--- src/rtl/key_led_pkg.sv ---
// Shared defaults, width helper and LED reset pattern for key_led_runner.
package key_led_pkg;

  localparam int KEY_W_DEF         = 2;
  localparam int LED_W_DEF         = 10;
  localparam int DEB_CYCLES_DEF    = 16;
  localparam int REPEAT_CYCLES_DEF = 64;

  localparam int LED_RST_PATTERN   = 1;

  // Width of a counter that must hold 0..n-1; never narrower than one bit.
  function automatic int cnt_width(input int n);
    return (n < 2) ? 1 : $clog2(n);
  endfunction

endpackage

--- src/rtl/key_debounce.sv ---
// One push-button: two-flop synchroniser, stability debouncer, press pulse.
// Auto-repeat while held is built only with KEY_LED_RUNNER_AUTO_REPEAT_EN.
module key_debounce
  import key_led_pkg::*;
#(
  parameter int DEB_CYCLES    = DEB_CYCLES_DEF,
  parameter int REPEAT_CYCLES = REPEAT_CYCLES_DEF
) (
  input  logic clk,
  input  logic rst_n,
  input  logic i_key_n,
  output logic o_clean,
  output logic o_press
);

  localparam int             DW       = cnt_width(DEB_CYCLES);
  localparam logic [DW-1:0]  DEB_LAST = DW'(DEB_CYCLES - 1);

  if (DEB_CYCLES < 2 || REPEAT_CYCLES < 2) begin : g_bad_param
    $error("key_debounce: DEB_CYCLES and REPEAT_CYCLES must be at least 2");
  end

  logic          r_s1;
  logic          r_s2;
  logic [DW-1:0] r_cnt;
  logic          r_clean;
  logic          r_press;

  logic w_pressed;
  logic w_differ;
  logic w_accept;
  logic w_clean_next;
  logic w_rise;
  logic w_rep;

  // Flops hold raw polarity so reset means "released"; invert on the way out.
  assign w_pressed    = ~r_s2;
  assign w_differ     = (w_pressed != r_clean);
  assign w_accept     = w_differ && (r_cnt == DEB_LAST);
  assign w_clean_next = w_accept ? w_pressed : r_clean;
  assign w_rise       = w_accept && w_pressed;

`ifdef KEY_LED_RUNNER_AUTO_REPEAT_EN
  localparam int            HW       = cnt_width(REPEAT_CYCLES);
  localparam logic [HW-1:0] REP_LAST = HW'(REPEAT_CYCLES - 1);

  logic [HW-1:0] r_hold;

  // No repeat on the edge the key is being released.
  assign w_rep = r_clean && w_clean_next && (r_hold == REP_LAST);

  always_ff @(posedge clk) begin
    if (!rst_n) begin
      r_hold <= '0;
    end else if (!w_clean_next || w_rise || w_rep) begin
      r_hold <= '0;
    end else begin
      r_hold <= r_hold + HW'(1);
    end
  end
`else
  assign w_rep = 1'b0;
`endif

  always_ff @(posedge clk) begin
    if (!rst_n) begin
      r_s1    <= 1'b1;
      r_s2    <= 1'b1;
      r_cnt   <= '0;
      r_clean <= 1'b0;
      r_press <= 1'b0;
    end else begin
      r_s1    <= i_key_n;
      r_s2    <= r_s1;
      r_cnt   <= (!w_differ || w_accept) ? '0 : r_cnt + DW'(1);
      r_clean <= w_clean_next;
      r_press <= w_rise | w_rep;
    end
  end

  assign o_clean = r_clean;
  assign o_press = r_press;

endmodule

--- src/rtl/key_led_runner.sv ---
// Debounced push-buttons driving a one-hot running light: key 0 left, key 1 right.
// Optional auto-repeat while held: define KEY_LED_RUNNER_AUTO_REPEAT_EN.
module key_led_runner
  import key_led_pkg::*;
#(
  parameter int KEY_W         = KEY_W_DEF,
  parameter int LED_W         = LED_W_DEF,
  parameter int DEB_CYCLES    = DEB_CYCLES_DEF,
  parameter int REPEAT_CYCLES = REPEAT_CYCLES_DEF
) (
  input  logic             clk,
  input  logic             rst_n,
  input  logic [KEY_W-1:0] key,
  output logic [KEY_W-1:0] key_clean,
  output logic [KEY_W-1:0] key_press,
  output logic [LED_W-1:0] led
);

  if (KEY_W < 2 || LED_W < 2) begin : g_bad_param
    $error("key_led_runner: KEY_W and LED_W must be at least 2");
  end

  for (genvar i = 0; i < KEY_W; i++) begin : g_key
    key_debounce #(
      .DEB_CYCLES    (DEB_CYCLES),
      .REPEAT_CYCLES (REPEAT_CYCLES)
    ) u_deb (
      .clk     (clk),
      .rst_n   (rst_n),
      .i_key_n (key[i]),
      .o_clean (key_clean[i]),
      .o_press (key_press[i])
    );
  end

  logic [LED_W-1:0] r_led;
  logic [LED_W-1:0] w_led_next;

  always_comb begin
    w_led_next = r_led;
    case (key_press[1:0])
      2'b11:   w_led_next = LED_W'(LED_RST_PATTERN);
      2'b01:   w_led_next = {r_led[LED_W-2:0], r_led[LED_W-1]};
      2'b10:   w_led_next = {r_led[0], r_led[LED_W-1:1]};
      default: w_led_next = r_led;
    endcase
  end

  always_ff @(posedge clk) begin
    if (!rst_n) begin
      r_led <= LED_W'(LED_RST_PATTERN);
    end else begin
      r_led <= w_led_next;
    end
  end

  assign led = r_led;

endmodule

--- config.mk ---
export PLATFORM = ihp-sg13g2
export DESIGN_NAME = key_led_runner
export DESIGN_NICKNAME = d
export VERILOG_FILES = /design/src/rtl/key_led_pkg.sv /design/src/rtl/key_debounce.sv /design/src/rtl/key_led_runner.sv
export SDC_FILE = /design/constraint.sdc
export NUM_CORES = 1
export LEC_CHECK = 0
export BUFFER_PORTS_ARGS = -buffer_cell sg13g2_buf_2
export CORE_UTILIZATION = 52
export CTS_BUF_LIST = sg13g2_buf_4 sg13g2_buf_8
export DETAILED_ROUTE_END_ITERATION = 8
export PLACE_DENSITY = 0.88
export SLEW_MARGIN = 20
export SYNTH_ARGS = -nofsm -noshare
export SYNTH_HDL_FRONTEND = slang
export SYNTH_SLANG_ARGS = --single-unit
--- constraint.sdc ---
create_clock -name clk -period 0.9 [get_ports clk]
set_clock_uncertainty 0.2 [all_clocks]
set_input_delay 0 -clock clk [delete_from_list [all_inputs] [get_ports clk]]
set_output_delay 0 -clock clk [all_outputs]
set_load 0.02 [all_outputs]
# Word-level counts from Yosys, hierarchy flattened
# Cells that the tools add are included.
[op_classes]
addsub = 2
reduce_logical = 11
magnitude_cmp = 0
n_mul = 0
shift = 0
n_eq_ne = 7
n_mux = 1
n_div = 0
n_bitwise = 3
[op_table]
columns = ["cell", "n"]
rows = [
  ["$pmux W10 S3", 1],
  ["$add A4 B1 Y4 const B", 2],
  ["$eq A4 B4 Y1 const B", 2],
  ["$eq A2 B2 Y1 const B", 2],
  ["$logic_and A1 B1 Y1", 4],
  ["$reduce_or A2 Y1", 2],
  ["$not A1 Y1", 3],
  ["$reduce_bool A3 Y1", 1],
  ["$eq A2 B1 Y1 const B", 1],
  ["$logic_not A1 Y1", 2],
  ["$logic_or A1 B1 Y1", 2],
  ["$ne A1 B1 Y1", 2],
]
[word_totals]
wordCells = 35
rom_bits = 0
latchBits = 0
mem_count = 0
in_bits = 4
ram_bits = 0
regBits = 26
output_inout_bits = 14

# Logic depth before layout (Yosys ltp)
# Gate-level depths: netlist (run 1).
[logic_depth]
ltp_word = 5
ltp_mapped = 5
depth_no_buf = 3

# By module
# From an unflattened synthesis (run 1), not the netlist that was laid out.
[hier_totals]
hier_cells = 111
hier_area_um2 = 2092.0
[by_module_without_submodules]
columns = ["module", "area_each_um2", "cells_each", "seq_area_each_um2", "n_inst"]
rows = [
  ["key_debounce", 575.2, 27, 391.9, 2],
  ["key_led_runner", 941.7, 57, 489.9, 1],
]

# Worst setup path before layout (run 1)
# No wires, ideal clock.
[synth_timing]
path_kind = "flip-flop to flip-flop"
from = "reg g_key[0].u_deb.r_press"
to = "reg r_led[0] (netlist: led[0])"
n_path_buf = 1
setup_ps = 126
arrival_ps = 579
t_required_ps = 574
stages_incl_launch_ff = 5
path_slack_ps = -5
synth_period_minus_slack_ps = 905
path_cell_list = "dfrbpq_1 buf_16 mux2_1 nor2_1 o21ai_1"
[synth_between]
elab_chain_len = 2
elab_cells_between_ends = 5
classes_between = "eq/ne: 3; mux: 1; reduce/logical: 1"
[synth_lines]
columns = ["item", "line_no", "rtl"]
rows = [
  ["start, declared", "key_debounce.sv:27", "logic r_press;"],
  ["start signal, assigned", "key_debounce.sv:77", "r_press <= w_rise | w_rep;"],
  ["$eq A2 B2 Y1 or $eq A2 B1 Y1 (tied branches)", "key_led_runner.sv:41", "case (key_press[1:0])"],
  ["$pmux W10 S3 or $reduce_bool A3 Y1 (tied branches)", "-", ""],
  ["end signal, assigned", "key_led_runner.sv:51", "r_led <= LED_W'(LED_RST_PATTERN);"],
  ["end signal, assigned", "key_led_runner.sv:53", "r_led <= w_led_next;"],
  ["end, declared", "key_led_runner.sv:36", "logic [LED_W-1:0] r_led;"],
]
# Parallel ways exist; a longest one is shown, timed or not.
# A chain may end at the register's enable or synchronous reset.

# Final worst setup path (run 1)
[layout_timing]
from = "reg g_key[1].u_deb.r_press"
to = "reg r_led[9] (netlist: led[9])"
[layout_between]
elab_chain_len = 2
elab_cells_between_ends = 5
classes_between = "eq/ne: 3; mux: 1; reduce/logical: 1"
[layout_lines]
columns = ["item", "line_no"]
rows = [
  ["start, declared", "key_debounce.sv:27"],
  ["start signal, assigned", "key_debounce.sv:77"],
  ["$eq A2 B2 Y1 or $eq A2 B1 Y1 (tied branches)", "key_led_runner.sv:41"],
  ["$pmux W10 S3 or $reduce_bool A3 Y1 (tied branches)", "-"],
]
# Parallel ways exist; a longest one is shown, timed or not.

==> results of run 1 <==
layout make-up:
cell class                      instances  area share, %
Sequential cell                        26           47.1
Multi-Input combinational cell         78           28.0
Timing Repair Buffer                   40           14.9
Tie cell                               26           6.93
Clock buffer                            5           2.66
Clock inverter                          2          0.400
how the worst max path moves through the flow:
stage,cells past startpoint,to,startpoint
2_1_floorplan,4,led[0],g_key[0].u_deb.o_press
3_3_place_gp,4,led[3],g_key[1].u_deb.o_press
5_1_grt,4,led[1],g_key[1].u_deb.o_press
6_report,4,led[9],g_key[1].u_deb.o_press
4_1_cts,4,led[9],g_key[1].u_deb.o_press
3_5_place_dp,4,led[9],g_key[1].u_deb.o_press
report_power, final:
group	internal [mW]	switching, mW
sequential	1.55	0.00322
combinational	0.0274	0.0353
clock	0.212	0.235
kinds of logic (layout without fill, tap and decap cells):
| kind of cell | count (synthesis) | in the layout | share of synthesized area (%) |
|---|---|---|---|
| other | 1 | 26 | 0.332 |
| AND/OR/NAND/NOR | 48 | 48 | 19.5 |
| flip-flops | 26 | 26 | 58.3 |
| buffers and inverters | 10 | 47 | 6.98 |
| AO/OA/AOI/OAI | 21 | 21 | 8.72 |
| XOR/XNOR | 8 | 8 | 5.32 |
| multiplexers | 1 | 1 | 0.831 |
layer usage:
layer   track usage [%]  share of wire (%)  vias up  routed length, µm
Metal1                -                  -      502                  -
Metal2             13.6                 61      381               2070
Metal3             7.57                 38        6               1280
Metal4                0               0.83        0                 28
Metal5                0                  0        -                  0
worst reg2reg max path: stages, from the launching register on:
cell and delay, ns:
dfrbpq_2 0.20, nor2b_2 0.14, buf_8 0.10, nand3_1 0.10, o21ai_1 0.06
sequential cells by signal, summed over array words and instances, names as in the netlist:
name,flops
g_key.u_deb.r_s2,2
g_key.u_deb.r_s1,2
g_key.u_deb.o_clean,2
g_key.u_deb.o_press,2
led,10
g_key.u_deb.r_cnt,8
repair_timing:
item | CTS | global route
setup endpoints to repair | 10 | 21
setup buffers | 3 | 3
resized for setup | 2 | 8
hold buffers | 4 | 1
endpoints found under the hold margin | 24 | 20
pin swaps | 2 | 1
cells in the final DEF (no fill, tap or decap):
| master | n |
|---|---|
| tiehi | 26 |
| buf_2 | 23 |
| dfrbpq_1 | 21 |
| nand3_1 | 13 |
| o21ai_1 | 12 |
| nor2_1 | 9 |
| a21oi_1 | 9 |
| buf_1 | 9 |
| nor2b_1 | 8 |
| buf_4 | 8 |
| nand2b_1 | 7 |
| dfrbpq_2 | 5 |
| xnor2_1 | 4 |
| xor2_1 | 4 |
| dlygate4sd3_1 | 4 |
| nor2b_2 | 3 |
| nand2_1 | 3 |
| nand4_1 | 2 |
| inv_1 | 2 |
| nand2_2 | 1 |
| nor3_2 | 1 |
| mux2_1 | 1 |
| nor3_1 | 1 |
| buf_8 | 1 |
metrics by stage:
stage	power, mW	setup TNS (ns)	worst slack [ns]	hold WS [ns]
2_1_floorplan	1.60	0	0.0379	-0.103
3_3_place_gp	1.61	0	0.0181	-0.0406
3_5_place_dp	1.62	-0.108	-0.0313	-0.0360
4_1_cts	2.07	-0.0299	-0.0184	-0.178
5_1_grt	2.12	-0.584	-0.0704	-0.163
6_report	2.06	-0.0652	-0.0194	-0.168
==> flow_metrics.env, run 1 <==
export IMPL_path_max_fanout=6
export IMPL_critPathSlowestCell="dfrbpq_2"
export IMPL_htree_levels=2
export IMPL_wl_per_cell_um=19.1
export IMPL_finish_utilization_pct=70.0
export IMPL_cts_buffers=5
export IMPL_drv_slew=0
export IMPL_min_path_cells=3
export IMPL_insertion_delay_ns=0.20
export IMPL_synth_most_common_cell="dfrbpq_1"
export IMPL_detail_route_antenna_nets=0
export IMPL_hold_viol=21
export IMPL_violations="negative hold slack, negative setup slack"
export IMPL_n_antenna_cell=0
export IMPL_yosysSeqAreaShare_pct=58.3
export IMPL_drt_iter0_markers=47
export IMPL_grt_pass1_wl_mm=5.41
export IMPL_yosys_register_bits=26
export IMPL_r2r_setup_slack_ns=-0.02
export IMPL_cp_end_kind="flip-flop"
export IMPL_post_route_min_period_ns=0.919
export IMPL_first_pass_iters=4
export IMPL_syn_inst=115
export IMPL_drt_total_wl_mm=3.39
export IMPL_drc=0
export IMPL_ioPinCount=18
export IMPL_cap_viol_max_count=0
export IMPL_area_growth_pct=24.7
export IMPL_well_tap_count=0
export IMPL_num_vias=889
export IMPL_tritoncts="done"
export IMPL_reg2reg_depth=4
export IMPL_drive_gt1_share_pct=23.7
export IMPL_layout_nets=181
export IMPL_ys_flop_type="dfrbpq_1"
export IMPL_clockRootBuffer="buf_4"
export IMPL_regArea_um2=1280
export IMPL_path_cells="nor2b_2 > buf_8 > nand3_1 > o21ai_1"
export IMPL_synth_warnings=1
export IMPL_final_area_um2=2720
export IMPL_required_ns=0.77
export IMPL_fin_ws_ns=-0.0194
export IMPL_synth_area_leaders="dfrbpq_1, nand3_1, o21ai_1, a21oi_1, nor2b_1"
export IMPL_path_delay_family="simple AND/OR/NAND/NOR gates"
export IMPL_r2r_start="g_key[1].u_deb.o_press"
export IMPL_syn_avg_cell_area_um2=19.0
export IMPL_crit_path_max_incr_delay_ns=0.20
export IMPL_yosys_area_top_type="dfrbpq_1"
export IMPL_clock_fmax_ghz=1.09
export IMPL_setup_viol_count_final=5
export IMPL_final_cells=177
export IMPL_gp_congestion=0.470
export IMPL_place_inst=160
export IMPL_rr_endpoint="led[9]"
export IMPL_critPathKind="reg2reg"
export IMPL_synth_top_area_share_pct=58.3
export IMPL_path_buf_inv=1
export IMPL_clk_pin_slew_ns=0.05
export IMPL_syn_area_um2=2180
export IMPL_core_area_um2=3890
export IMPL_status="complete, but fails checks"
export IMPL_p_per_area_nw_per_um2=757
export IMPL_worst_pin_slew_ns=0.112
export IMPL_whs_ns=-0.168
export IMPL_cts_sinks=26
export IMPL_grt_overflow=0
export IMPL_initial_core_util_pct=56.2
export IMPL_synth_commonest_cells="dfrbpq_1, nand3_1, o21ai_1"
export IMPL_grt_max_degree=9
export IMPL_fill_cells=181
export IMPL_grtUsageTotal_pct=5.10
export IMPL_cp_start_kind="flip-flop"
export IMPL_vdd_ir_drop_max_mv=3.77
export IMPL_fp_row_count=16
export IMPL_rsz0062_at_grt="yes"
export IMPL_finalCritPeriodShare_pct=102
export IMPL_clk_path_buf_depth=2
export IMPL_drv_fanout=0
export IMPL_multiInputGateArea_um2=762
export IMPL_dp_hpwl_mm=2.53
export IMPL_hp_class="in2reg"
export IMPL_slew_headroom_pct=95.5
export IMPL_leakagePower_nw=88.8
export IMPL_die_h_um=99.8
export IMPL_antenna_found_initial=0
export IMPL_io_buffers=17
export IMPL_hp_start="rst_n"
export IMPL_vias_per_cell=5.02
export IMPL_first_global_vias=916
export IMPL_arrival_ns=0.79
export IMPL_die_x_um=99.8
export IMPL_min_to="led[5]"
export IMPL_synth_cell_type_count=20
export IMPL_dpl_cell_area_um2=2500
export IMPL_die_area_um2=9960
Power figures use the tool's default switching activity.
==> run 2: changes to the inputs <==
--- a/config.mk
+++ b/config.mk
@@ -10,6 +10,7 @@
 export CTS_BUF_LIST = sg13g2_buf_4 sg13g2_buf_8
 export DETAILED_ROUTE_END_ITERATION = 8
 export PLACE_DENSITY = 0.88
+export SKIP_LAST_GASP = 1
 export SLEW_MARGIN = 20
 export SYNTH_ARGS = -nofsm -noshare
 export SYNTH_HDL_FRONTEND = slang
==> run 2 against run 1 <==
Net effect: the flow still finishes with violations (negative hold slack, negative setup slack); sequential power about the same; cell count unchanged; die area unchanged; flip-flop and latch count unchanged; critical endpoint is now led[4]; largest power group unchanged.
==> flow_metrics.env, run 2 (synthesized netlist as in run 1, its figures left out) <==
export IMPL_io_buffers=17
export IMPL_drc=0
export IMPL_leakagePower_nw=88.8
export IMPL_path_max_fanout=7
export IMPL_antenna_found_initial=0
export IMPL_finalCritPeriodShare_pct=102
export IMPL_n_antenna_cell=0
export IMPL_wl_per_cell_um=18.9
export IMPL_p_comb_share_pct=3.0
export IMPL_pwr_share_seq_pct=75.3
export IMPL_vias_per_cell=5.04
export IMPL_hold_viol=20
export IMPL_die_area_um2=9960
export IMPL_first_global_vias=916
export IMPL_crit_path_max_incr_delay_ns=0.43
export IMPL_worst_pin_slew_ns=0.112
export IMPL_ioPinCount=18
export IMPL_dp_slack_ns=-0.0313
export IMPL_first_pass_iters=4
export IMPL_grtUsageTotal_pct=5.10
export IMPL_switching_power_mw=0.272
export IMPL_finish_utilization_pct=70.0
export IMPL_whs_ns=-0.169
export IMPL_htree_levels=2
export IMPL_slew_headroom_pct=95.5
export IMPL_path_cells="buf_2 > buf_1 > dlygate4sd3_1 > nand3_1 > o21ai_1"
export IMPL_cp_end_kind="flip-flop"
export IMPL_gp_congestion=0.470
export IMPL_post_route_min_period_ns=0.921
export IMPL_p_per_area_nw_per_um2=756
export IMPL_p_int_mw=1.79
export IMPL_grt_overflow=0
export IMPL_clk_path_buf_depth=2
export IMPL_cp_start_kind="input pin"
export IMPL_insertion_delay_ns=0.19
export IMPL_violations="negative hold slack, negative setup slack"
export IMPL_initial_core_util_pct=56.2
export IMPL_clk_pin_slew_ns=0.05
export IMPL_path_buf_inv=3
export IMPL_setup_viol_count_final=5
export IMPL_arrival_ns=0.78
export IMPL_grt_pass1_wl_mm=5.41
export IMPL_tns_ns=-0.0601
export IMPL_fin_ws_ns=-0.0208
export IMPL_rsz0062_at_grt="yes"
export IMPL_core_area_um2=3890
export IMPL_final_common_cell="tiehi"
export IMPL_drt_total_wl_mm=3.35
export IMPL_vdd_ir_drop_max_mv=3.76
export IMPL_drive_gt1_share_pct=23.7
export IMPL_fp_row_count=16
export IMPL_required_ns=0.76
export IMPL_switching_share_pct=13.2
export IMPL_die_h_um=99.8
export IMPL_area_growth_pct=24.7
export IMPL_final_cell_mix="tiehi, buf_2, dfrbpq_1"
export IMPL_detail_route_antenna_nets=0
export IMPL_drt_iter0_markers=56
export IMPL_clockRootBuffer="buf_4"
export IMPL_cts_hold_buf=4
export IMPL_critPathSlowestCell="dlygate4sd3_1"
export IMPL_drv_slew=0
export IMPL_cap_viol_max_count=0
export IMPL_die_x_um=99.8
export IMPL_clock_fmax_ghz=1.09
export IMPL_path_delay_family="buffers and inverters"
export IMPL_largest_register_ff_count=10
export IMPL_num_vias=892
export IMPL_tritoncts="done"
export IMPL_status="complete, but fails checks"
export IMPL_cts_buffers=5
export IMPL_clockPowerShare_pct=21.7
export IMPL_hp_class="in2reg"
export IMPL_grt_max_degree=9
export IMPL_critPathKind="in2reg"
export IMPL_well_tap_count=0
export IMPL_layout_nets=181
export IMPL_dp_hpwl_mm=2.53
export IMPL_cts_sinks=26
export IMPL_drv_fanout=0
export IMPL_totalPowerFinal_mw=2.06
run 2: cell counts in the layout (fill, tap and decap cells not counted):
No cell type changed its count.
run 2: final timing paths:
kind / from / to / slack [ns] / depth (start not counted)
setup / recovery: rst_n / led[4] / -0.02 / 5
hold / removal: rst_n / led[5] / -0.17 / 3
setup reg to reg: g_key[1].u_deb.o_press / led[9] / -0.02 / 4
hold reg to reg: g_key[1].u_deb.r_s1 / g_key[1].u_deb.r_s2 / 0.08 / 1
run 2: area by class of cell:
cell class	instances	area (µm²)
fill	181	1170
clock inverter	2	10.9
sequential	26	1280
clock buffer	5	72.6
timing repair buffer	40	406
tie	26	189
multi-input combinational	78	762
run 2: metrics by stage:
step	hold slack, ns	area [µm²]	instances
CTS	-0.178	2670	174
floorplan	-0.103	2370	140
finish	-0.169	2720	177
detailed placement	-0.0360	2500	160
global route	-0.163	2720	177
global placement	-0.0406	2500	160
run 2: worst min-delay path: stages:
cell,delay (ns)
buf_2,0.09
nand3_1,0.06
o21ai_1,0.04
run 2: power by group through the flow:
stage               clock network (mW)  logic (mW)  registers, mW
detailed placement                   0      0.0466           1.57
floorplan                            0      0.0321           1.57
finish                           0.446      0.0624           1.55
global route                     0.500      0.0710           1.55
CTS                              0.461      0.0571           1.55
global placement                     0      0.0442           1.57
run 2: routing by layer:
| layer | part of all wire, % | vias up | wire (µm) | track usage (%) |
|---|---|---|---|---|
| Metal2 | 60 | 386 | 2010 | 13.6 |
| Metal1 | - | 500 | - | - |
| Metal4 | 1.6 | 0 | 55 | 0 |
| Metal3 | 38 | 6 | 1290 | 7.57 |
| Metal5 | 0 | - | 0 | 0 |
run 2: timing repair:
item                                   CTS  global route
gates resized for setup                  2             8
endpoints found under the hold margin   24            17
setup endpoints to repair               10            21
pin swaps                                1             1
setup buffers                            3             3
==> run 3: changes to the inputs <==
--- a/config.mk
+++ b/config.mk
@@ -6,12 +6,14 @@
 export NUM_CORES = 1
 export LEC_CHECK = 0
 export BUFFER_PORTS_ARGS = -buffer_cell sg13g2_buf_2
-export CORE_UTILIZATION = 52
+export CORE_UTILIZATION = 51
 export CTS_BUF_LIST = sg13g2_buf_4 sg13g2_buf_8
 export DETAILED_ROUTE_END_ITERATION = 8
-export PLACE_DENSITY = 0.88
+export PLACE_DENSITY = 0.87
+export SKIP_CTS_REPAIR_TIMING = 1
 export SKIP_LAST_GASP = 1
 export SLEW_MARGIN = 20
 export SYNTH_ARGS = -nofsm -noshare
 export SYNTH_HDL_FRONTEND = slang
+export SYNTH_HIERARCHICAL = 1
 export SYNTH_SLANG_ARGS = --single-unit
==> run 3 against run 2 <==
Net effect: the flow still finishes with violations (negative hold slack, negative setup slack); cell count is 2.3% lower; via count grew 5.2%; die area shrank 1.5%; largest cell class unchanged; worst setup slack worse by 0.0079 ns; critical endpoint is now led[6]; register-to-register slack hardly changed.
==> flow_metrics.env, run 3 <==
export IMPL_ys_flop_type="dfrbpq_1"
export IMPL_clk_pin_slew_ns=0.05
export IMPL_drc=0
export IMPL_first_pass_iters=4
export IMPL_cp_start_kind="flip-flop"
export IMPL_whs_ns=-0.177
export IMPL_synth_commonest_cells="dfrbpq_1, nand3_1, o21ai_1"
export IMPL_synth_compound_area_share_pct=9.11
export IMPL_die_area_um2=9810
export IMPL_drt_total_wl_mm=3.61
export IMPL_synth_simple_area_share_pct=20.0
export IMPL_grt_max_degree=9
export IMPL_syn_inst=111
export IMPL_finish_utilization_pct=69.4
export IMPL_worst_pin_slew_ns=0.180
export IMPL_violations="negative hold slack, negative setup slack"
export IMPL_antenna_found_initial=0
export IMPL_hp_class="in2reg"
export IMPL_leakagePower_nw=85.4
export IMPL_die_h_um=99.0
export IMPL_critPathSlowestCell="dfrbpq_2"
export IMPL_n_antenna_cell=0
export IMPL_clock_fmax_ghz=1.08
export IMPL_rsz0062_at_grt="yes"
export IMPL_synth_cell_type_count=18
export IMPL_dp_slack_ns=-0.00746
export IMPL_die_x_um=99.0
export IMPL_muxShareOfSynthArea_pct=0.867
export IMPL_tritoncts="done"
export IMPL_setup_viol_count_final=8
export IMPL_post_route_min_period_ns=0.929
export IMPL_synth_warnings=5
export IMPL_initial_core_util_pct=54.6
export IMPL_cap_viol_max_count=0
export IMPL_fill_cells=191
export IMPL_clk_path_buf_depth=2
export IMPL_drive_gt1_share_pct=22.0
export IMPL_yosys_register_bits=26
export IMPL_drv_fanout=0
export IMPL_wl_per_cell_um=20.8
export IMPL_cts_sinks=26
export IMPL_io_buffers=17
export IMPL_detail_route_antenna_nets=0
export IMPL_drt_iter0_markers=85
export IMPL_area_growth_pct=27.1
export IMPL_path_cells="nor2b_2 > buf_8 > nand3_1 > o21ai_1"
export IMPL_grtUsageTotal_pct=5.66
export IMPL_path_delay_family="simple AND/OR/NAND/NOR gates"
export IMPL_synth_most_common_cell="dfrbpq_1"
export IMPL_drv_slew=0
export IMPL_synth_comb_area_leader="simple AND/OR/NAND/NOR gates"
export IMPL_syn_avg_cell_area_um2=18.8
export IMPL_crit_path_max_incr_delay_ns=0.20
export IMPL_first_global_vias=919
export IMPL_vdd_ir_drop_max_mv=5.72
export IMPL_yosysSeqAreaShare_pct=60.9
export IMPL_cp_end_kind="flip-flop"
export IMPL_p_per_area_nw_per_um2=775
export IMPL_slew_headroom_pct=92.8
export IMPL_well_tap_count=0
export IMPL_cts_buffers=5
export IMPL_insertion_delay_ns=0.19
export IMPL_clockRootBuffer="buf_4"
export IMPL_finalCritPeriodShare_pct=103
export IMPL_final_common_cell="tiehi"
export IMPL_largest_register_ff_count=10
export IMPL_path_buf_inv=1
export IMPL_ioPinCount=18
export IMPL_status="complete, but fails checks"
export IMPL_totalPowerFinal_mw=2.06
export IMPL_yosys_area_top_type="dfrbpq_1"
export IMPL_gp_congestion=0.467
export IMPL_syn_area_um2=2090
export IMPL_grt_pass1_wl_mm=5.82
export IMPL_htree_levels=2
export IMPL_required_ns=0.76
export IMPL_synth_top_area_share_pct=60.9
export IMPL_core_area_um2=3830
export IMPL_hold_viol=17
export IMPL_final_cell_mix="tiehi, buf_2, dfrbpq_1"
export IMPL_synth_area_leaders="dfrbpq_1, nand3_1, o21ai_1, nor2b_1, a21oi_1"
export IMPL_fin_ws_ns=-0.0288
export IMPL_synth_xor_area_share_pct=5.55
export IMPL_dp_hpwl_mm=2.63
export IMPL_vias_per_cell=5.42
export IMPL_path_max_fanout=7
export IMPL_critPathKind="reg2reg"
export IMPL_fp_row_count=16
export IMPL_grt_overflow=0
export IMPL_num_vias=938
export IMPL_layout_nets=176
export IMPL_arrival_ns=0.79
-- run 3: cell types whose count changed after synthesis --
cell and change:
buf_1 -3, nor2b_1 +2, nor2b_2 -2, tiehi +2, buf_16 -1, buf_2 -1, buf_8 -1
-- run 3: path summary, 6_finish.rpt --
check	start	to	slack [ns]	cells past startpoint
worst min-delay path	rst_n	led[0]	-0.18	2
worst max register to register	g_key[1].u_deb/o_press	led[6]	-0.03	4
worst min register to register	g_key[1].u_deb/r_s1	g_key[1].u_deb/r_s2	0.08	1
worst max-delay path	g_key[1].u_deb/o_press	led[6]	-0.03	4
-- run 3: logic make-up (layout without fill, tap and decap cells) --
kind of cell | Yosys count | count (layout)
AO/OA/AOI/OAI | 21 | 21
XOR/XNOR | 8 | 8
buffers and inverters | 4 | 43
flip-flops | 26 | 26
multiplexers | 1 | 1
other | 3 | 26
AND/OR/NAND/NOR | 48 | 48
-- run 3: area by class of cell --
type	count	area (µm²)	area share, %
Clock buffer	5	72.6	2.73
Clock inverter	3	16.3	0.614
Multi-Input combinational cell	78	751	28.3
Sequential cell	26	1290	48.6
Tie cell	26	189	7.10
Timing Repair Buffer	35	337	12.7
-- run 3: where the power goes --
group          switching, mW  internal (mW)
Clock                  0.237          0.215
Combinational         0.0338         0.0217
Sequential           0.00403           1.55
Total                  0.275           1.79
-- run 3: through the flow --
step           area [µm²]  std cells  TNS [ns]
2_1_floorplan        2260        134  -0.00418
3_3_place_gp         2450        156         0
3_5_place_dp         2450        156   -0.0115
4_1_cts              2540        164   -0.0686
5_1_grt              2660        173    -0.666
6_report             2660        173    -0.114
-- run 3: metal layers --
metal	wire length, µm	part of all wire [%]	vias up	GRT usage, %
Metal5	0	0	-	0
Metal1	-	-	496	-
Metal4	221	6.1	0	0.510
Metal2	1990	55	404	15.6
Metal3	1400	39	38	7.67
